$ cat src/rtl/alu_seq_pkg.sv
// Shared definitions for the sequenced ALU controller: micro-opcodes, FSM
// encoding and opcode decode helpers.
package alu_seq_pkg;

    localparam logic [3:0] UOP_ADD   = 4'b0000;
    localparam logic [3:0] UOP_SUB   = 4'b0001;
    localparam logic [3:0] UOP_AND   = 4'b0010;
    localparam logic [3:0] UOP_OR    = 4'b0011;
    localparam logic [3:0] UOP_XOR   = 4'b0100;
    localparam logic [3:0] UOP_SLT   = 4'b1000;
    localparam logic [3:0] UOP_SLTU  = 4'b1001;
    localparam logic [3:0] UOP_NOR   = 4'b1010;
    localparam logic [3:0] UOP_PASSB = 4'b1011;
    localparam logic [3:0] UOP_SRA   = 4'b1101;
    localparam logic [3:0] UOP_SRL   = 4'b1110;
    localparam logic [3:0] UOP_SLL   = 4'b1111;

    localparam logic [1:0] ST_IDLE  = 2'b00;
    localparam logic [1:0] ST_EXEC  = 2'b01;
    localparam logic [1:0] ST_SHIFT = 2'b10;
    localparam logic [1:0] ST_DONE  = 2'b11;

    typedef enum logic [1:0] {
        SHK_NONE = 2'b00,
        SHK_SRA  = 2'b01,
        SHK_SRL  = 2'b10,
        SHK_SLL  = 2'b11
    } shift_kind_e;

    function automatic logic uop_is_reserved(input logic [3:0] uop);
        logic rsv;
        case (uop)
            4'b0101, 4'b0110, 4'b0111, 4'b1100: rsv = 1'b1;
            default:                            rsv = 1'b0;
        endcase
        return rsv;
    endfunction

    function automatic logic uop_is_shift(input logic [3:0] uop);
        return (uop == UOP_SRA) || (uop == UOP_SRL) || (uop == UOP_SLL);
    endfunction

    function automatic shift_kind_e uop_shift_kind(input logic [3:0] uop);
        shift_kind_e kind;
        case (uop)
            UOP_SRA: kind = SHK_SRA;
            UOP_SRL: kind = SHK_SRL;
            UOP_SLL: kind = SHK_SLL;
            default: kind = SHK_NONE;
        endcase
        return kind;
    endfunction

endpackage

$ cat src/rtl/alu_seq_ctrl_shifter.sv
// Iterative one-bit-per-cycle shifter used by alu_seq_ctrl when shifts are
// not routed to the external ALU (left out when ALU_SEQ_FAST_SHIFT_EN is set).
module alu_iter_shifter
    import alu_seq_pkg::*;
#(
    parameter int DATA_WIDTH = 32,
    parameter int SHAMT_W    = $clog2(DATA_WIDTH)
) (
    input  logic                  clk_in,
    input  logic                  rst_n_in,
    input  logic                  load,
    input  logic [DATA_WIDTH-1:0] load_data,
    input  logic [SHAMT_W-1:0]    load_shamt,
    input  shift_kind_e           load_kind,
    input  logic                  step,
    output logic [DATA_WIDTH-1:0] data,
    output logic                  cnt_zero
);

    logic [DATA_WIDTH-1:0] sh_reg;
    logic [SHAMT_W-1:0]    cnt;
    shift_kind_e           kind;

    always_ff @(posedge clk_in or negedge rst_n_in) begin
        if (!rst_n_in) begin
            sh_reg <= '0;
            cnt    <= '0;
            kind   <= SHK_NONE;
        end else if (load) begin
            sh_reg <= load_data;
            cnt    <= load_shamt;
            kind   <= load_kind;
        end else if (step && (cnt != '0)) begin
            case (kind)
                SHK_SLL: sh_reg <= {sh_reg[DATA_WIDTH-2:0], 1'b0};
                SHK_SRL: sh_reg <= {1'b0, sh_reg[DATA_WIDTH-1:1]};
                SHK_SRA: sh_reg <= {sh_reg[DATA_WIDTH-1], sh_reg[DATA_WIDTH-1:1]};
                default: sh_reg <= sh_reg;
            endcase
            cnt <= cnt - SHAMT_W'(1);
        end
    end

    assign data     = sh_reg;
    assign cnt_zero = (cnt == '0);

endmodule

$ cat src/rtl/alu_seq_ctrl.sv
// Request/result sequencer in front of an external combinational ALU.
// ALU_SEQ_FAST_SHIFT_EN: shifts go to the external ALU instead of the iterative shifter.
//
// state | meaning
// IDLE  | ready for a request
// EXEC  | operands on the ALU bus, result captured at end of cycle
// SHIFT | iterative shift in progress, one bit per cycle
// DONE  | result presented, waiting for result_ready_in
module alu_seq_ctrl
    import alu_seq_pkg::*;
#(
    parameter int DATA_WIDTH = 32,
    parameter int SHAMT_W    = $clog2(DATA_WIDTH)
) (
    input  logic                  clk_in,
    input  logic                  rst_n_in,
    input  logic                  op_valid_in,
    output logic                  op_ready_out,
    input  logic [3:0]            uop_in,
    input  logic [DATA_WIDTH-1:0] a_data_in,
    input  logic [DATA_WIDTH-1:0] b_data_in,
    input  logic                  flush_in,
    output logic [DATA_WIDTH-1:0] alu_a_out,
    output logic [DATA_WIDTH-1:0] alu_b_out,
    output logic [3:0]            alu_uop_out,
    input  logic [DATA_WIDTH-1:0] alu_result_in,
    output logic [DATA_WIDTH-1:0] result_out,
    output logic                  result_valid_out,
    input  logic                  result_ready_in,
    output logic                  illegal_out
);

    logic [1:0]            state;
    logic [1:0]            nxt;
    logic                  rst_done;
    logic                  accept;
    logic                  go_shift;
    logic                  in_exec;
    logic                  exec_rsv;
    logic [3:0]            uop_q;
    logic [DATA_WIDTH-1:0] a_q;
    logic [DATA_WIDTH-1:0] b_q;
    logic [DATA_WIDTH-1:0] sh_data;
    logic                  sh_zero;

    // Held low through reset so the request port only opens after the first clock.
    assign op_ready_out = rst_done && (state == ST_IDLE);
    assign accept       = op_valid_in && op_ready_out && !flush_in;

`ifdef ALU_SEQ_FAST_SHIFT_EN
    assign go_shift = 1'b0;
    assign sh_data  = '0;
    assign sh_zero  = 1'b1;
`else
    assign go_shift = uop_is_shift(uop_in);

    alu_iter_shifter #(
        .DATA_WIDTH (DATA_WIDTH),
        .SHAMT_W    (SHAMT_W)
    ) u_shifter (
        .clk_in     (clk_in),
        .rst_n_in   (rst_n_in),
        .load       (accept && go_shift),
        .load_data  (a_data_in),
        .load_shamt (b_data_in[SHAMT_W-1:0]),
        .load_kind  (uop_shift_kind(uop_in)),
        .step       (state == ST_SHIFT),
        .data       (sh_data),
        .cnt_zero   (sh_zero)
    );
`endif

    always_comb begin
        nxt = state;
        case (state)
            ST_IDLE:  if (accept) nxt = go_shift ? ST_SHIFT : ST_EXEC;
            ST_EXEC:  nxt = ST_DONE;
            ST_SHIFT: if (sh_zero) nxt = ST_DONE;
            ST_DONE:  if (result_ready_in) nxt = ST_IDLE;
            default:  nxt = ST_IDLE;
        endcase
        if (flush_in) nxt = ST_IDLE;
    end

    assign in_exec  = (state == ST_EXEC);
    assign exec_rsv = uop_is_reserved(uop_q);

    // Reserved opcodes never reach the ALU; it sees ADD-encoding 0000 instead.
    assign alu_a_out        = in_exec ? a_q : '0;
    assign alu_b_out        = in_exec ? b_q : '0;
    assign alu_uop_out      = (in_exec && !exec_rsv) ? uop_q : 4'b0000;
    assign result_valid_out = (state == ST_DONE);

    always_ff @(posedge clk_in or negedge rst_n_in) begin
        if (!rst_n_in) begin
            state       <= ST_IDLE;
            rst_done    <= 1'b0;
            uop_q       <= '0;
            a_q         <= '0;
            b_q         <= '0;
            result_out  <= '0;
            illegal_out <= 1'b0;
        end else begin
            state    <= nxt;
            rst_done <= 1'b1;
            if (accept) begin
                uop_q <= uop_in;
                a_q   <= a_data_in;
                b_q   <= b_data_in;
            end
            if (!flush_in) begin
                case (state)
                    ST_EXEC: begin
                        result_out  <= exec_rsv ? '0 : alu_result_in;
                        illegal_out <= exec_rsv;
                    end
                    ST_SHIFT: begin
                        if (sh_zero) begin
                            result_out  <= sh_data;
                            illegal_out <= 1'b0;
                        end
                    end
                    default: ;
                endcase
            end
        end
    end

endmodule

$ cat config.mk
export PLATFORM = ihp-sg13g2
export DESIGN_NAME = alu_seq_ctrl
export DESIGN_NICKNAME = d
export VERILOG_FILES = /design/src/rtl/alu_seq_pkg.sv /design/src/rtl/alu_seq_ctrl_shifter.sv /design/src/rtl/alu_seq_ctrl.sv
export SDC_FILE = /design/constraint.sdc
export NUM_CORES = 1
export LEC_CHECK = 0
export BUFFER_PORTS_ARGS = -buffer_cell sg13g2_buf_2
export CORE_UTILIZATION = 49
export CTS_BUF_LIST = sg13g2_buf_16
export DETAILED_ROUTE_END_ITERATION = 7
export PLACE_DENSITY = 0.79
export REMOVE_ABC_BUFFERS = 1
export SLEW_MARGIN = 15
export SYNTH_ARGS = -nofsm -noshare
export SYNTH_HDL_FRONTEND = slang
export SYNTH_SLANG_ARGS = --single-unit
$ cat constraint.sdc
create_clock -name clk_in -period 1.1 [get_ports clk_in]
set_input_delay 0.165 -clock clk_in [delete_from_list [all_inputs] [get_ports clk_in]]
set_output_delay 0.165 -clock clk_in [all_outputs]
set_load 0.005 [all_outputs]
# Yosys cells after proc, flatten, opt, wreduce, memory -nomap -nowiden
# Cells that the tools add are included.
word_totals:
  register_bits: 143
  out_inout_bits: 103
  word_cells: 74
op_classes:
  addsub: 1
  n_eq_ne: 18
  muxes: 21
  bitwise: 1
  reduce_logical: 22
op_table:
  columns: ["cell", "count"]
  rows:
  - ["two-way mux 32 bit", 6]
  - ["case mux 32 bit (3 select lines)", 1]
  - ["case mux 32 bit (2 select lines)", 1]
  - ["== test 4 bit, second input constant", 4]
  - ["== test 4 x 3 -> 1 bit, second input constant", 3]
  - ["two-way mux 2 bit", 5]
  - ["two-way mux 5 bit", 2]
  - ["AND reduction 3 bit", 3]
  - ["== test 2 bit, second input constant", 4]
  - ["case mux 2 bit (4 select lines)", 1]
  - ["logical AND 1 bit", 6]
  - ["inequality test 3 bit, second input constant", 2]
  - ["case mux 2 bit (3 select lines)", 1]
  - ["logical NOT 5 bit", 1]
  - ["nonzero test 5 bit", 1]
  - ["subtractor 5 x 1 -> 5 bit, second input constant", 1]
  - ["== test 2 x 1 -> 1 bit, second input constant", 2]
  - ["two-way mux 4 bit", 1]
  - ["nonzero test 2 bit", 2]
  - ["nonzero test 4 bit", 1]
  - ["OR reduction 4 bit", 1]
  - ["inequality test 3 x 2 -> 1 bit, second input constant", 1]
  - ["nonzero test 3 bit", 1]
  - ["logical NOT 1 bit", 2]
  - ["8 further kinds", 10]

# Longest topological paths before layout
# Gate-level depths: netlist (run 1).
logic_depth:
  word_depth: 7
  ltp_mapped: 9
  mapped_depth_nobuf: 4

# Hierarchy
# A second synthesis (run 1) with hierarchy kept.
unflattened:
  cells_unflattened: 689
  hier_area_um2: 13604.3
by_module_without_submodules:
  columns: ["module", "instances", "cells_each", "area_each_um2", "seq_area_each_um2"]
  rows:
  - ["alu_seq_ctrl", 1, 432, 9306.1, 5094.8]
  - ["alu_iter_shifter", 1, 257, 4298.2, 1910.6]

# Least setup slack after synthesis (run 1)
# No wires, ideal clock.
synth_timing:
  path_kind: "register to register"
  start: "reg state[1]"
  end: "reg result_out[10]"
  setup_time_ps: 122
  t_arrival_ps: 976
  required_ps: 978
  slack_ps: 2
  path_stages_with_launch: 9
  path_buffers: 4
  synth_period_minus_slack_ps: 1098
  cell_sequence: "dfrbpq_1 > buf_8 > nor2b_1 > buf_2 > nand3_1 > a21oi_1 > buf_4 > buf_8 > mux2_1"
synth_between:
  elab_chain_cells: 3
  elab_cells_between_ends: 6
  cone_classes: "eq/ne (3); mux (1); reduce/logical (2)"
synth_rtl:
  columns: ["element", "line", "text"]
  rows:
  - ["start, declared", "alu_seq_ctrl.sv:33", "logic [1:0] state;"]
  - ["start signal, assigned", "alu_seq_ctrl.sv:104", "state <= nxt;"]
  - ["== test 2 bit or == test 2 x 1 -> 1 bit (tied branches)", "alu_seq_ctrl.sv:112", "case (state)"]
  - ["inequality test 2 bit (no source line) or nonzero test 2 bit (tied branches)", null, null]
  - ["AND reduction 3 bit (no source line)", null, null]
  - ["end signal, assigned", "alu_seq_ctrl.sv:114", "result_out <= exec_rsv ? '0 : alu_result_in;"]
  - ["end signal, assigned", "alu_seq_ctrl.sv:119", "result_out <= sh_data;"]
  - ["end, declared", "alu_seq_ctrl.sv:27", "output logic [DATA_WIDTH-1:0] result_out,"]
# Parallel ways exist; a longest one is shown, timed or not.
# A chain may end at the register's enable or synchronous reset.

# Worst setup path after layout (run 1)
layout_timing:
  start: "reg state[0]"
  end: "reg u_shifter.sh_reg[25], in the netlist u_shifter.data[25]"
layout_between:
  elab_chain_cells: 7
  elab_cells_between_ends: 11
  cone_classes: "eq/ne (1); mux (1); reduce/logical (9)"
layout_rtl:
  columns: ["element", "line", "text"]
  rows:
  - ["logical NOT 2 bit", "alu_seq_ctrl.sv:47", "assign op_ready_out = rst_done && (state == ST_IDLE);"]
  - ["logical AND 1 bit", "alu_seq_ctrl.sv:47", null]
  - ["logical AND 1 bit (2 in series)", "alu_seq_ctrl.sv:48", "assign accept = op_valid_in && op_ready_out && !flush_in;"]
  - ["logical AND 1 bit", "alu_seq_ctrl.sv:63", ".load (accept && go_shift),"]
  - ["nonzero test 4 bit (no source line) or nonzero test 2 bit (tied branches)", null, null]
  - ["AND reduction 2 bit (no source line)", null, null]
  - ["end signal, assigned", "alu_seq_ctrl_shifter.sv:36", "SHK_SRL: sh_reg <= {1'b0, sh_reg[DATA_WIDTH-1:1]};"]
  - ["end signal, assigned", "alu_seq_ctrl_shifter.sv:37", "SHK_SRA: sh_reg <= {sh_reg[DATA_WIDTH-1], sh_reg[DATA_WIDTH-1:1]};"]
  - ["end signal, assigned", "alu_seq_ctrl_shifter.sv:38", "default: sh_reg <= sh_reg;"]
  - ["end, declared", "alu_seq_ctrl_shifter.sv:20", "logic [DATA_WIDTH-1:0] sh_reg;"]
# Parallel ways exist; a longest one is shown, timed or not.

==> results of run 1 <==
registers in the layout (all words and copies together) (netlist names):
signal          flops
rst_done            1
a_q                32
u_shifter.cnt       5
u_shifter.kind      2
illegal_out         1
b_q                32
uop_q               4
state               2
result_out         32
u_shifter.data     32
synthesized netlist by cell type:
master / number / area [µm²]
a22oi_1: 1 / 10.85
and3_1: 3 / 38.10
and4_1: 1 / 14.52
tiehi: 1 / 7.258
buf_16: 2 / 90.72
or2_1: 2 / 18.14
buf_4: 6 / 87.09
buf_8: 8 / 188.7
o21ai_1: 40 / 362.9
nor2_2: 2 / 21.77
nand2b_1: 2 / 18.14
nor2_1: 4 / 29.03
or3_1: 1 / 12.70
nand3b_1: 2 / 25.40
buf_1: 15 / 108.9
and2_1: 73 / 662.3
nand4_1: 1 / 10.89
inv_1: 6 / 32.66
nor3_2: 2 / 32.66
a21oi_1: 7 / 63.50
nor4_1: 2 / 21.77
nand3_1: 4 / 36.29
a221oi_1: 3 / 43.55
nor2b_1: 4 / 36.29
a21o_1: 2 / 25.40
buf_2: 17 / 154.2
nand2_1: 69 / 500.8
dfrbpq_1: 143 / 7005
mux2_1: 195 / 3538
xnor2_1: 1 / 14.52
nor3_1: 1 / 9.072
per-stage QoR:
stage	utilization	area, µm²
finish	0.7287	19390
global route	0.7287	19390
CTS	0.7126	18960
detailed placement	0.6041	16070
global placement	0.6041	16070
floorplan	-	12590
where the power goes:
part	switching (µW)	internal (µW)	total [µW]
logic	1810	3280	5090
clock network	2280	6480	8770
registers	824	9590	10400
total	4920	19300	24300
worst max-delay path: stages, from the launching register on:
cell and delay [ns]:
dfrbpq_2 0.18, buf_1 0.08, buf_8 0.08, nand2b_1 0.10
buf_2 0.09, a221oi_1 0.18, buf_4 0.22, mux2_1 0.18
mux2_1 0.11
metal layers:
| metal | up-vias | GRT usage | share of wire |
|---|---|---|---|
| Metal5 | - | 0 | 0 |
| Metal4 | 0 | 0.0008953 | 0.017 |
| Metal3 | 98 | 0.1524 | 0.42 |
| Metal2 | 2619 | 0.2597 | 0.56 |
| Metal1 | 3007 | - | - |
final timing paths:
kind / cells after the start / slack (ns) / from / endpoint
worst max-delay path: 8 / -0.24 / state[0] / u_shifter.data[25]
max in group asynchronous: 3 / 0.54 / rst_n_in / a_q[16]
worst max register to register: 8 / -0.24 / state[0] / u_shifter.data[25]
worst min register to register: 2 / 0.30 / illegal_out / illegal_out
worst min-delay path: 2 / 0.04 / result_ready_in / state[0]
min in group asynchronous: 1 / 0.16 / rst_n_in / result_out[15]
kinds of logic (layout without fill, tap and decap cells):
family | count (synthesis) | in the layout | share of synthesized area
AOI/OAI and AO/OA | 53 | 53 | 0.03828
and+or+nand+nor | 173 | 173 | 0.1125
DFF | 143 | 143 | 0.5298
muxes | 195 | 195 | 0.2676
buffers and inverters | 54 | 437 | 0.05009
xor gates and xnor gates | 1 | 1 | 0.001098
other | 1 | 1 | 0.0005489
layout make-up:
cell class              count  area [µm²]  share of cell area
flip-flops and latches    143        7014              0.3618
clock inverters            15       81.65            0.004212
inverters                   6       32.66            0.001685
multi-input cells         422        5588              0.2883
tie cells                   1       7.258           0.0003744
clock buffers              49        2223              0.1146
repair buffers            367        4440              0.2290
timing repair:
action / 4_1_cts / 5_1_grt
gates resized for setup: 59 / 31
setup buffers: 18 / 12
setup endpoints to repair: 131 / 203
pin swaps: 20 / 9
==> results.md, run 1 <==
- Max Slew Vio Count: 0
- Pre-CTS setup slack: -0.08573 ns
- Largest net degree at the start of global routing: 17
- First-pass GRT wire length: 45.19 mm
- GR Util All Layers: 0.1004
- Mapped cell area: 13220 µm²
- Hold WS: 0.04259 ns
- Placed insts: 911
- Reg clk slew, reported paths: 0.02 ns
- Crit-path max FO: 6
- Num ports: 208
- Maxcap violations: 0
- Post-layout minimum cycle time: 1.338 ns
- Metal2 wire length: 17.32 mm
- Final #Nets: 1095
- Drt first-iter violations: 345
- Synth-to-Final Area Change: 46.63%
- Kind of critical path: reg2reg
- Final WL: 30.66 mm
- Worst-margin pin slew: 0.2592 ns
- Violated checks: fanout limit, setup timing
- Synth Instances: 620
- Final setup fails: 206
- Router iterations before antenna repair: 4
- CP Launch Type: register
- Worst EP arrival: 1.50 ns
- Leak Pwr: 0.6716 µW
- ANT cells: 0
- Max-fanout violation count: 1
- Synth warn: 1
- Gpl congestion: 0.5543
- Final worst path period share: 1.216
- Metal4 WL post-DR: 529 µm
- Crit path capture type: register
- Share of layout cells above drive strength 1: 0.3649
- Die Ht: 199.3 µm
- WL/cell: 30.57 µm
- Pwr per Cell Area: 1252 nW/µm²
- Tapcell Cnt: 0
- Die Footprint: 39710 µm²
- CP required: 1.27 ns
- Initial cell density of the core: 0.4970
- Skew final: 0.006223 ns
- Antenna violations before repair: 0
- RSZ-0062 raised after global routing: yes
- Via density: 5.707
- Commonest non-fill, non-tap cell in the layout: buf_2
- Seq/Total Area, Yosys: 0.5298
- Clock buffer depth: 3
- Peak supply drop: 0.01360 V
- Max_slew headroom: 0.8966
- Status: finished with violations
- # DRC: 0
- CTS tree: built
- Cts hold-fix bufs: 0
- Fin Setup TNS: -25.29 ns
- Clock Sinks: 143
- IO buf count: 207
- Vias in the first global route: 6196
- Die width: 199.3 µm
- FF+latch count, synth: 143
- Detail Route Antenna Nets: 0
- Final non-filler cell total: 1003
- Worst setup margin: -0.2381 ns
- Worst-Skew Late Latency: 0.29 ns
- H-tree depth: 5
- Core ar.: 26600 µm²
- Via count: 5724
- Worst Hold Class: in2reg
- Fmax: 747.3 MHz
- Unique masters post-synth: 31
- GRT overflow: 0
- CTS root buf: buf_16
- Fill cell count: 1071
- TritonCTS buffer count: 49
- Row Count: 43
- Total Power: 24270 µW
- Final Hold Fails: 0
- Most frequent cells in the layout: 231 x buf_2, 195 x mux2_1, 138 x dfrbpq_1, 71 x and2_1, 70 x buf_1
- DP HPWL: 22.37 mm
- Metal3 WL: 12.81 mm
- Avg Cell Area, Syn: 21.33 µm²
Power figures use the tool's default switching activity.
==> run 2: changes to the inputs <==
--- a/config.mk
+++ b/config.mk
@@ -5,11 +5,14 @@
 export SDC_FILE = /design/constraint.sdc
 export NUM_CORES = 1
 export LEC_CHECK = 0
-export BUFFER_PORTS_ARGS = -buffer_cell sg13g2_buf_2
-export CORE_UTILIZATION = 49
+export BUFFER_PORTS_ARGS = -buffer_cell sg13g2_buf_4
+export CELL_PAD_IN_SITES_DETAIL_PLACEMENT = 0
+export CELL_PAD_IN_SITES_GLOBAL_PLACEMENT = 1
+export CORE_UTILIZATION = 40
 export CTS_BUF_LIST = sg13g2_buf_16
+export CTS_CLUSTER_SIZE = 4
 export DETAILED_ROUTE_END_ITERATION = 7
-export PLACE_DENSITY = 0.79
+export PLACE_DENSITY_LB_ADDON = 0.1
 export REMOVE_ABC_BUFFERS = 1
 export SLEW_MARGIN = 15
 export SYNTH_ARGS = -nofsm -noshare
==> run 2 against run 1 <==
Against the previous run: the run still ends with fanout limit, setup timing unresolved; sequential share of layout area decreased by 2.6 points; largest power group unchanged; register-to-register slack improved by 0.04 ns; combinational power increased by 6.3%; critical path depth increased by 1; first-iteration DRC count decreased by 34%; design area increased by 7.8%; clock skew increased by 0.017 ns.
==> results.md, run 2 (same netlist as run 1, synthesis figures left out) <==
- Status: finished with violations
- Violated checks: fanout limit, setup timing
- Final Hold Fails: 0 (unchanged)
- Final worst path period share: 1.179 (-0.03696)
- Share of layout cells above drive strength 1: 0.3625 (-0.002417)
- Max_slew headroom: 0.9000 (+0.003375)
- Crit path capture type: register
- Fmax: 770.8 MHz (+3.1%)
- Via density: 5.665 (-0.74%)
- Comb power frac: 0.220 (+0.010)
- Largest stage delay, worst path: 0.19 ns (-0.03 ns)
- CTS tree: built
- Worst setup path start: state[1]
- Final instance area: 20900 µm² (+7.8%)
- Area post-placement: 17120 µm² (+6.5%)
- Detail Route Antenna Nets: 0 (unchanged)
- WL/cell: 31.56 µm (+3.3%)
- Core ar.: 32230 µm² (+21%)
- Maxcap violations: 0 (unchanged)
- Final #Nets: 1121 (+2.4%)
- Die width: 216.8 µm (+8.8%)
- Internal cell power: 19690 µW (+1.8%)
- P_sw: 4936 µW (+0.30%)
- CTS root buf: buf_16
- Most frequent cells in the layout: 207 x buf_4, 195 x mux2_1, 138 x dfrbpq_1, 71 x buf_1
- GR Util All Layers: 0.09092 (-0.009497)
- Leak Pwr: 0.9558 µW (+42%)
- Router iterations before antenna repair: 4 (unchanged)
- Post-layout minimum cycle time: 1.297 ns (-0.04066 ns)
- Storage cell area: 7014 µm² (unchanged)
- Total Power: 24630 µW (+1.5%)
- Die Footprint: 47000 µm² (+18%)
- Area of the multi-input gates: 5588 µm² (unchanged)
- TritonCTS buffer count: 49 (unchanged)
- Max stage delay cell, worst path: dfrbpq_2
- RSZ-0062 raised after global routing: yes
- First-pass GRT wire length: 48.53 mm (+7.4%)
- Row Count: 47 (+9.3%)
- Max-fanout violation count: 1 (unchanged)
- Largest net degree at the start of global routing: 17 (unchanged)
- Via count: 5829 (+1.8%)
- ANT cells: 0 (unchanged)
- Initial cell density of the core: 0.4102 (-0.08680)
- # DRC: 0 (unchanged)
- Num ports: 208 (unchanged)
- Util after Layout: 0.6483 (-0.08044)
- CP Launch Type: register
- CP required: 1.28 ns (about the same)
- Worst-Skew Late Latency: 0.30 ns (about the same)
- Final setup fails: 206 (unchanged)
- Die Ht: 216.8 µm (+8.8%)
- Sw Ratio: 0.2004 (-0.002352)
- Antenna violations before repair: 0 (unchanged)
- Worst setup margin: -0.1974 ns (+0.04066 ns)
- Clock Sinks: 143 (unchanged)
- H-tree depth: 5 (unchanged)
- DP HPWL: 25.07 mm (+12%)
- R2R setup slack: -0.20 ns (+0.04 ns)
- Drt first-iter violations: 228 (-34%)
- Worst EP arrival: 1.48 ns (-0.02 ns)
- Clk pwr share: 0.356 (-0.005)
- Crit-path max FO: 8 (+2)
- Vias in the first global route: 6476 (+4.5%)
- Pwr per Cell Area: 1179 nW/µm² (-5.9%)
- Tapcell Cnt: 0 (unchanged)
- IO buf count: 207 (unchanged)
- R2R cell count: 9 (+1)
- Sequential Power Share: 0.424 (-0.005)
- Fill cell count: 1493 (+39%)
- R2R Path End: u_shifter.data[14]
- CP endpoint: u_shifter.data[14]
- Final WL: 32.48 mm (+5.9%)
- Crit-path cells: buf_1, buf_8, nor3_2, nand4_1, buf_8, buf_16, buf_2, mux2_1, mux2_1
- Clock buffer depth: 3 (unchanged)
- Gpl congestion: 0.5699 (+2.8%)
- Worst-margin pin slew: 0.2508 ns (-0.008464 ns)
- GRT overflow: 0 (unchanged)
- Synth-to-Final Area Change: 58.05%
- Peak supply drop: 0.02274 V (+67%)
- Kind of critical path: reg2reg
- Max Slew Vio Count: 0 (unchanged)
- Skew final: 0.02313 ns (+0.01691 ns)
- Worst Hold Class: in2reg
- Reg clk slew, reported paths: 0.02 ns (about the same)
- RR Startpoint: state[1]
- Commonest non-fill, non-tap cell in the layout: buf_4
run 2: worst min path at each step:
stage	from	end	slack, ns	cells past startpoint
after floorplan	flush_in	state[0]	0.22	1
after global placement	b_q[16]	b_q[16]	0.31	1
after global routing	b_data_in[24]	b_q[24]	0.002	2
after CTS	b_data_in[2]	u_shifter.cnt[2]	0.03	3
after detailed placement	illegal_out	illegal_out	0.30	2
final	result_ready_in	state[0]	0.05	2
run 2: timing repair:
| action | in CTS | in global routing |
|---|---|---|
| pin swaps | 14 | 4 |
| setup buffers | 17 | 25 |
| endpoints found under the setup margin | 136 | 204 |
| hold endpoints to repair | 0 | 23 |
| hold buffers | 0 | 20 |
| resized for setup | 66 | 39 |
run 2: layer usage:
layer   GRT usage  vias to the layer above  routed length [µm]
Metal5          0                        -                   0
Metal2     0.2241                     2727               17770
Metal1          -                     3052                   -
Metal3     0.1462                       50               14320
Metal4   0.001675                        0                 388
run 2: area by class of cell:
type	count	share of cell area
sequential	143	0.3357
timing repair buffer	393	0.2847
multi-input combinational	422	0.2674
clock buffer	49	0.1064
clock inverter	15	0.003907
inverter	6	0.001563
tie	1	0.0003473
run 2: metrics by stage:
stage	hold slack (ns)	std cells	setup slack (ns)	TNS, ns
2_1_floorplan	0.2208	572	-1.557	-188.44
3_3_place_gp	0.3071	906	-0.1158	-3.520
3_5_place_dp	0.3009	906	-0.1468	-4.401
4_1_cts	0.03300	986	-0.1599	-15.07
5_1_grt	0.002107	1029	-0.2027	-30.57
6_report	0.05049	1029	-0.1974	-23.68
run 2: worst max-delay path: cells and delay by family, from the launching register on:
| kind | cells | cell delay [ns] |
|---|---|---|
| multiplexers | 2 | 0.24 |
| buffers and inverters | 5 | 0.49 |
| AND/OR/NAND/NOR | 2 | 0.26 |
| flip-flops | 1 | 0.19 |
run 2: power by group through the flow:
| stage | combinational, µW | sequential [µW] | clock (µW) |
|---|---|---|---|
| after floorplan | 2830 | 10200 | 0 |
| after global placement | 5000 | 10400 | 0 |
| after detailed placement | 5080 | 10500 | 0 |
| after CTS | 5270 | 10500 | 8830 |
| after global routing | 5830 | 10600 | 9130 |
| final | 5410 | 10400 | 8780 |
==> run 3: changes to the inputs <==
--- a/config.mk
+++ b/config.mk
@@ -8,7 +8,7 @@
 export BUFFER_PORTS_ARGS = -buffer_cell sg13g2_buf_4
 export CELL_PAD_IN_SITES_DETAIL_PLACEMENT = 0
 export CELL_PAD_IN_SITES_GLOBAL_PLACEMENT = 1
-export CORE_UTILIZATION = 40
+export CORE_UTILIZATION = 30
 export CTS_BUF_LIST = sg13g2_buf_16
 export CTS_CLUSTER_SIZE = 4
 export DETAILED_ROUTE_END_ITERATION = 7
@@ -17,4 +17,5 @@
 export SLEW_MARGIN = 15
 export SYNTH_ARGS = -nofsm -noshare
 export SYNTH_HDL_FRONTEND = slang
+export SYNTH_HIERARCHICAL = 1
 export SYNTH_SLANG_ARGS = --single-unit
==> run 3 against run 2 <==
Against the previous run: the run still ends with fanout limit, setup timing unresolved; routed wire length rose by 6.1%; design area rose by 2.1%; highest routed layer is now Metal5; critical endpoint is now u_shifter/data[13]; area after synthesis rose by 2.9%; largest cell class unchanged; global-route usage fell by 1.8 points.
==> results.md, run 3 <==
- Status: finished with violations
- Violated checks: fanout limit, setup timing
- Largest stage delay, worst path: 0.20 ns (about the same)
- Metal4 WL post-DR: 215 µm (-45%)
- Area of the multi-input gates: 5449 µm² (-2.5%)
- Metal2 wire length: 18.47 mm (+4.0%)
- Fmax: 774.0 MHz (+0.42%)
- Final WL: 34.46 mm (+6.1%)
- Simple-Gate Fraction of Synth Area: 0.1342 (+0.02164)
- Maxcap violations: 0 (unchanged)
- Skew final: 0.009178 ns (-0.01395 ns)
- Final worst path period share: 1.175 (-0.004937)
- Area leader, netlist: dfrbpq_1
- Antenna violations before repair: 0 (unchanged)
- DP HPWL: 27.15 mm (+8.3%)
- Final setup fails: 208 (+0.97%)
- Critical path depth in cells: 10 (+1)
- GR Util All Layers: 0.07325 (-0.01767)
- ANT cells: 0 (unchanged)
- Worst setup margin: -0.1920 ns (+0.005431 ns)
- WL/cell: 32.18 µm (+2.0%)
- R2R cell count: 10 (+1)
- Largest net degree at the start of global routing: 17 (unchanged)
- Drt first-iter violations: 280 (+23%)
- Mapped cell area: 13600 µm² (+2.9%)
- Main combinational cell family by area after synthesis: multiplexers
- Pwr per Cell Area: 1116 nW/µm² (-5.3%)
- Post-synthesis compound-gate area fraction: 0.1203 (+0.08201)
- Tapcell Cnt: 0 (unchanged)
- Crit path capture type: register
- Synth Instances: 689 (+11%)
- Worst hold path cell count: 3 (+1)
- Storage cell area: 7011 µm² (about the same)
- H-tree depth: 5 (unchanged)
- Delay-heaviest family, CP: compound AO/OA/AOI/OAI gates
- Worst EP arrival: 1.46 ns (-0.02 ns)
- IO buf count: 207 (unchanged)
- Die width: 248.0 µm (+14%)
- FF+latch count, synth: 143 (unchanged)
- # DRC: 0 (unchanged)
- Final #Nets: 1163 (+3.7%)
- Peak supply drop: 0.02621 V (+15%)
- Fill cell count: 2473 (+66%)
- Max_slew headroom: 0.9054 (+0.005382)
- Synth Flop Type: dfrbpq_1
- Row Count: 55 (+17%)
- Worst-margin pin slew: 0.2373 ns (-0.01349 ns)
- Gpl congestion: 0.5370 (-5.8%)
- Max-fanout violation count: 1 (unchanged)
- Router iterations before antenna repair: 6 (+2)
- Core ar.: 44210 µm² (+37%)
- Cts hold-fix bufs: 0 (unchanged)
- RSZ-0062 raised after global routing: yes
- Area share of xor/xnor cells in the synthesized design: 0.001067 (-0.00003089)
- Crit-path max FO: 8 (unchanged)
- RR Startpoint: state[1]
- Most frequent cells in the layout: 204 x buf_4, 140 x dfrbpq_1, 94 x mux2_1, 78 x buf_16, 72 x o21ai_1
- Most frequent CP cell: buf_8
- Max stage delay cell, worst path: dfrbpq_2
- Hold WS: 0.04550 ns (-0.004985 ns)
- CP required: 1.27 ns (about the same)
- Kind of critical path: reg2reg
- GRT overflow: 0 (unchanged)
- Fin Setup TNS: -19.93 ns (+3.750 ns)
- Synth-to-Final Area Change: 56.87%
- Die Ht: 248.0 µm (+14%)
- Post-layout minimum cycle time: 1.292 ns (-0.005431 ns)
- Metal3 WL: 15.77 mm (+10%)
- Seq/Total Area, Yosys: 0.5149 (-0.01491)
- Leak Pwr: 1.679 µW (+76%)
- Crit-path cells: buf_2, buf_8, nand2b_2, inv_4, o21ai_1, a21o_2, buf_8, buf_16, a221oi_1, a21o_1
- Leading post-synthesis cells by cell area: dfrbpq_1 51%, mux2_1 13%, and2_1 5.0%
- Share of layout cells above drive strength 1: 0.3828 (+0.02033)
- CTS tree: built
- Initial cell density of the core: 0.3077 (-0.1024)
- Clock buffer depth: 3 (unchanged)
- Vias in the first global route: 6748 (+4.2%)
- Synth warn: 4 (+3)
- Clock Sinks: 143 (unchanged)
- Worst setup path start: state[1]
- Commonest cells in the netlist: 143 x dfrbpq_1, 94 x mux2_1, 75 x and2_1
- Detail Route Antenna Nets: 0 (unchanged)
- Worst Hold Class: in2reg
- Mux cell area share after synthesis: 0.1386 (-0.1290)
- Worst path bufs/invs: 5 (unchanged)
- Most common cell in the synthesized netlist: dfrbpq_1
- Unique masters post-synth: 32 (+3.2%)
- Commonest non-fill, non-tap cell in the layout: buf_4
- First-pass GRT wire length: 50.94 mm (+5.0%)
- Reg clk slew, reported paths: 0.02 ns (about the same)
- Via count: 6134 (+5.2%)
- CP Launch Type: register
- TritonCTS buffer count: 49 (unchanged)
- Post-synth top area share: 0.5149 (-0.01491)
- Num ports: 208 (unchanged)
- Worst-Skew Late Latency: 0.29 ns (about the same)
- R2R setup slack: -0.19 ns (about the same)
- Util after Layout: 0.4827 (-0.1655)
- Hold path start: b_data_in[2]
- CTS root buf: buf_16
- Max Slew Vio Count: 0 (unchanged)
- Die Footprint: 61480 µm² (+31%)
- Avg Cell Area, Syn: 19.75 µm² (-7.4%)
- Via density: 5.727 (+1.1%)
- Final Hold Fails: 0 (unchanged)
- Total Power: 23820 µW (-3.3%)
run 3: cell types whose count changed in the layout (fill, tap and decap cells not counted), sizes merged, moves of 3 or more:
cell | previous run | this run
buf | 422 | 425
inv | 21 | 54
a21o | 2 | 32
nand3 | 4 | 0
a221oi | 3 | 33
dlygate4sd3 | 20 | 0
mux2 | 195 | 103
o21ai | 40 | 72
nand3b | 2 | 32
run 3: cells by family (layout without fill, tap and decap cells):
family,count (synthesis),count (layout)
buf+inv,97,479
flops,143,143
xor+xnor,1,1
other cells,1,1
compound gates,146,146
simple gates,198,198
mux,103,103
run 3: metrics by stage:
stage / cell area [µm²] / cells / setup WS, ns
3_5_place_dp: 17360 / 978 / -0.1122
4_1_cts: 20250 / 1056 / -0.2191
6_report: 21340 / 1071 / -0.1920
5_1_grt: 21340 / 1071 / -0.2800
3_3_place_gp: 17360 / 978 / -0.1077
2_1_floorplan: 12590 / 631 / -3.412
run 3: timing repair:
action	CTS	global route
gates cloned	0	0
setup buffers	16	18
setup endpoints to repair	184	212
resized for setup	43	101
pin swaps	14	38
run 3: final timing paths:
path	to
min in group asynchronous	result_out[5]
worst min-delay path	u_shifter/cnt[2]
max in group asynchronous	a_q[24]
worst max register to register	u_shifter/data[13]
worst min register to register	b_q[22]
worst max-delay path	u_shifter/data[13]
run 3: layer usage:
| metal | GRT usage | share of wire |
|---|---|---|
| Metal3 | 0.1213 | 0.46 |
| Metal4 | 0.0007059 | 0.0062 |
| Metal2 | 0.1763 | 0.54 |
| Metal5 | 0 | 0.00015 |
run 3: tightest hold or removal path, stage by stage:
cell	delay, ns
buf_4	0.06
nand2_2	0.03
o21ai_1	0.04
run 3: area by class of cell:
class / count / area share
Inverter: 39 / 0.01029
Multi-Input combinational cell: 448 / 0.2553
Tie cell: 1 / 0.0003401
Clock inverter: 15 / 0.003826
Sequential cell: 143 / 0.3285
Clock buffer: 49 / 0.1041
Timing Repair Buffer: 376 / 0.2976
run 3: power breakdown:
part	internal (µW)	total (µW)	switching [µW]
registers	9610	10500	896
clock network	6480	8770	2280
logic	2990	4550	1560
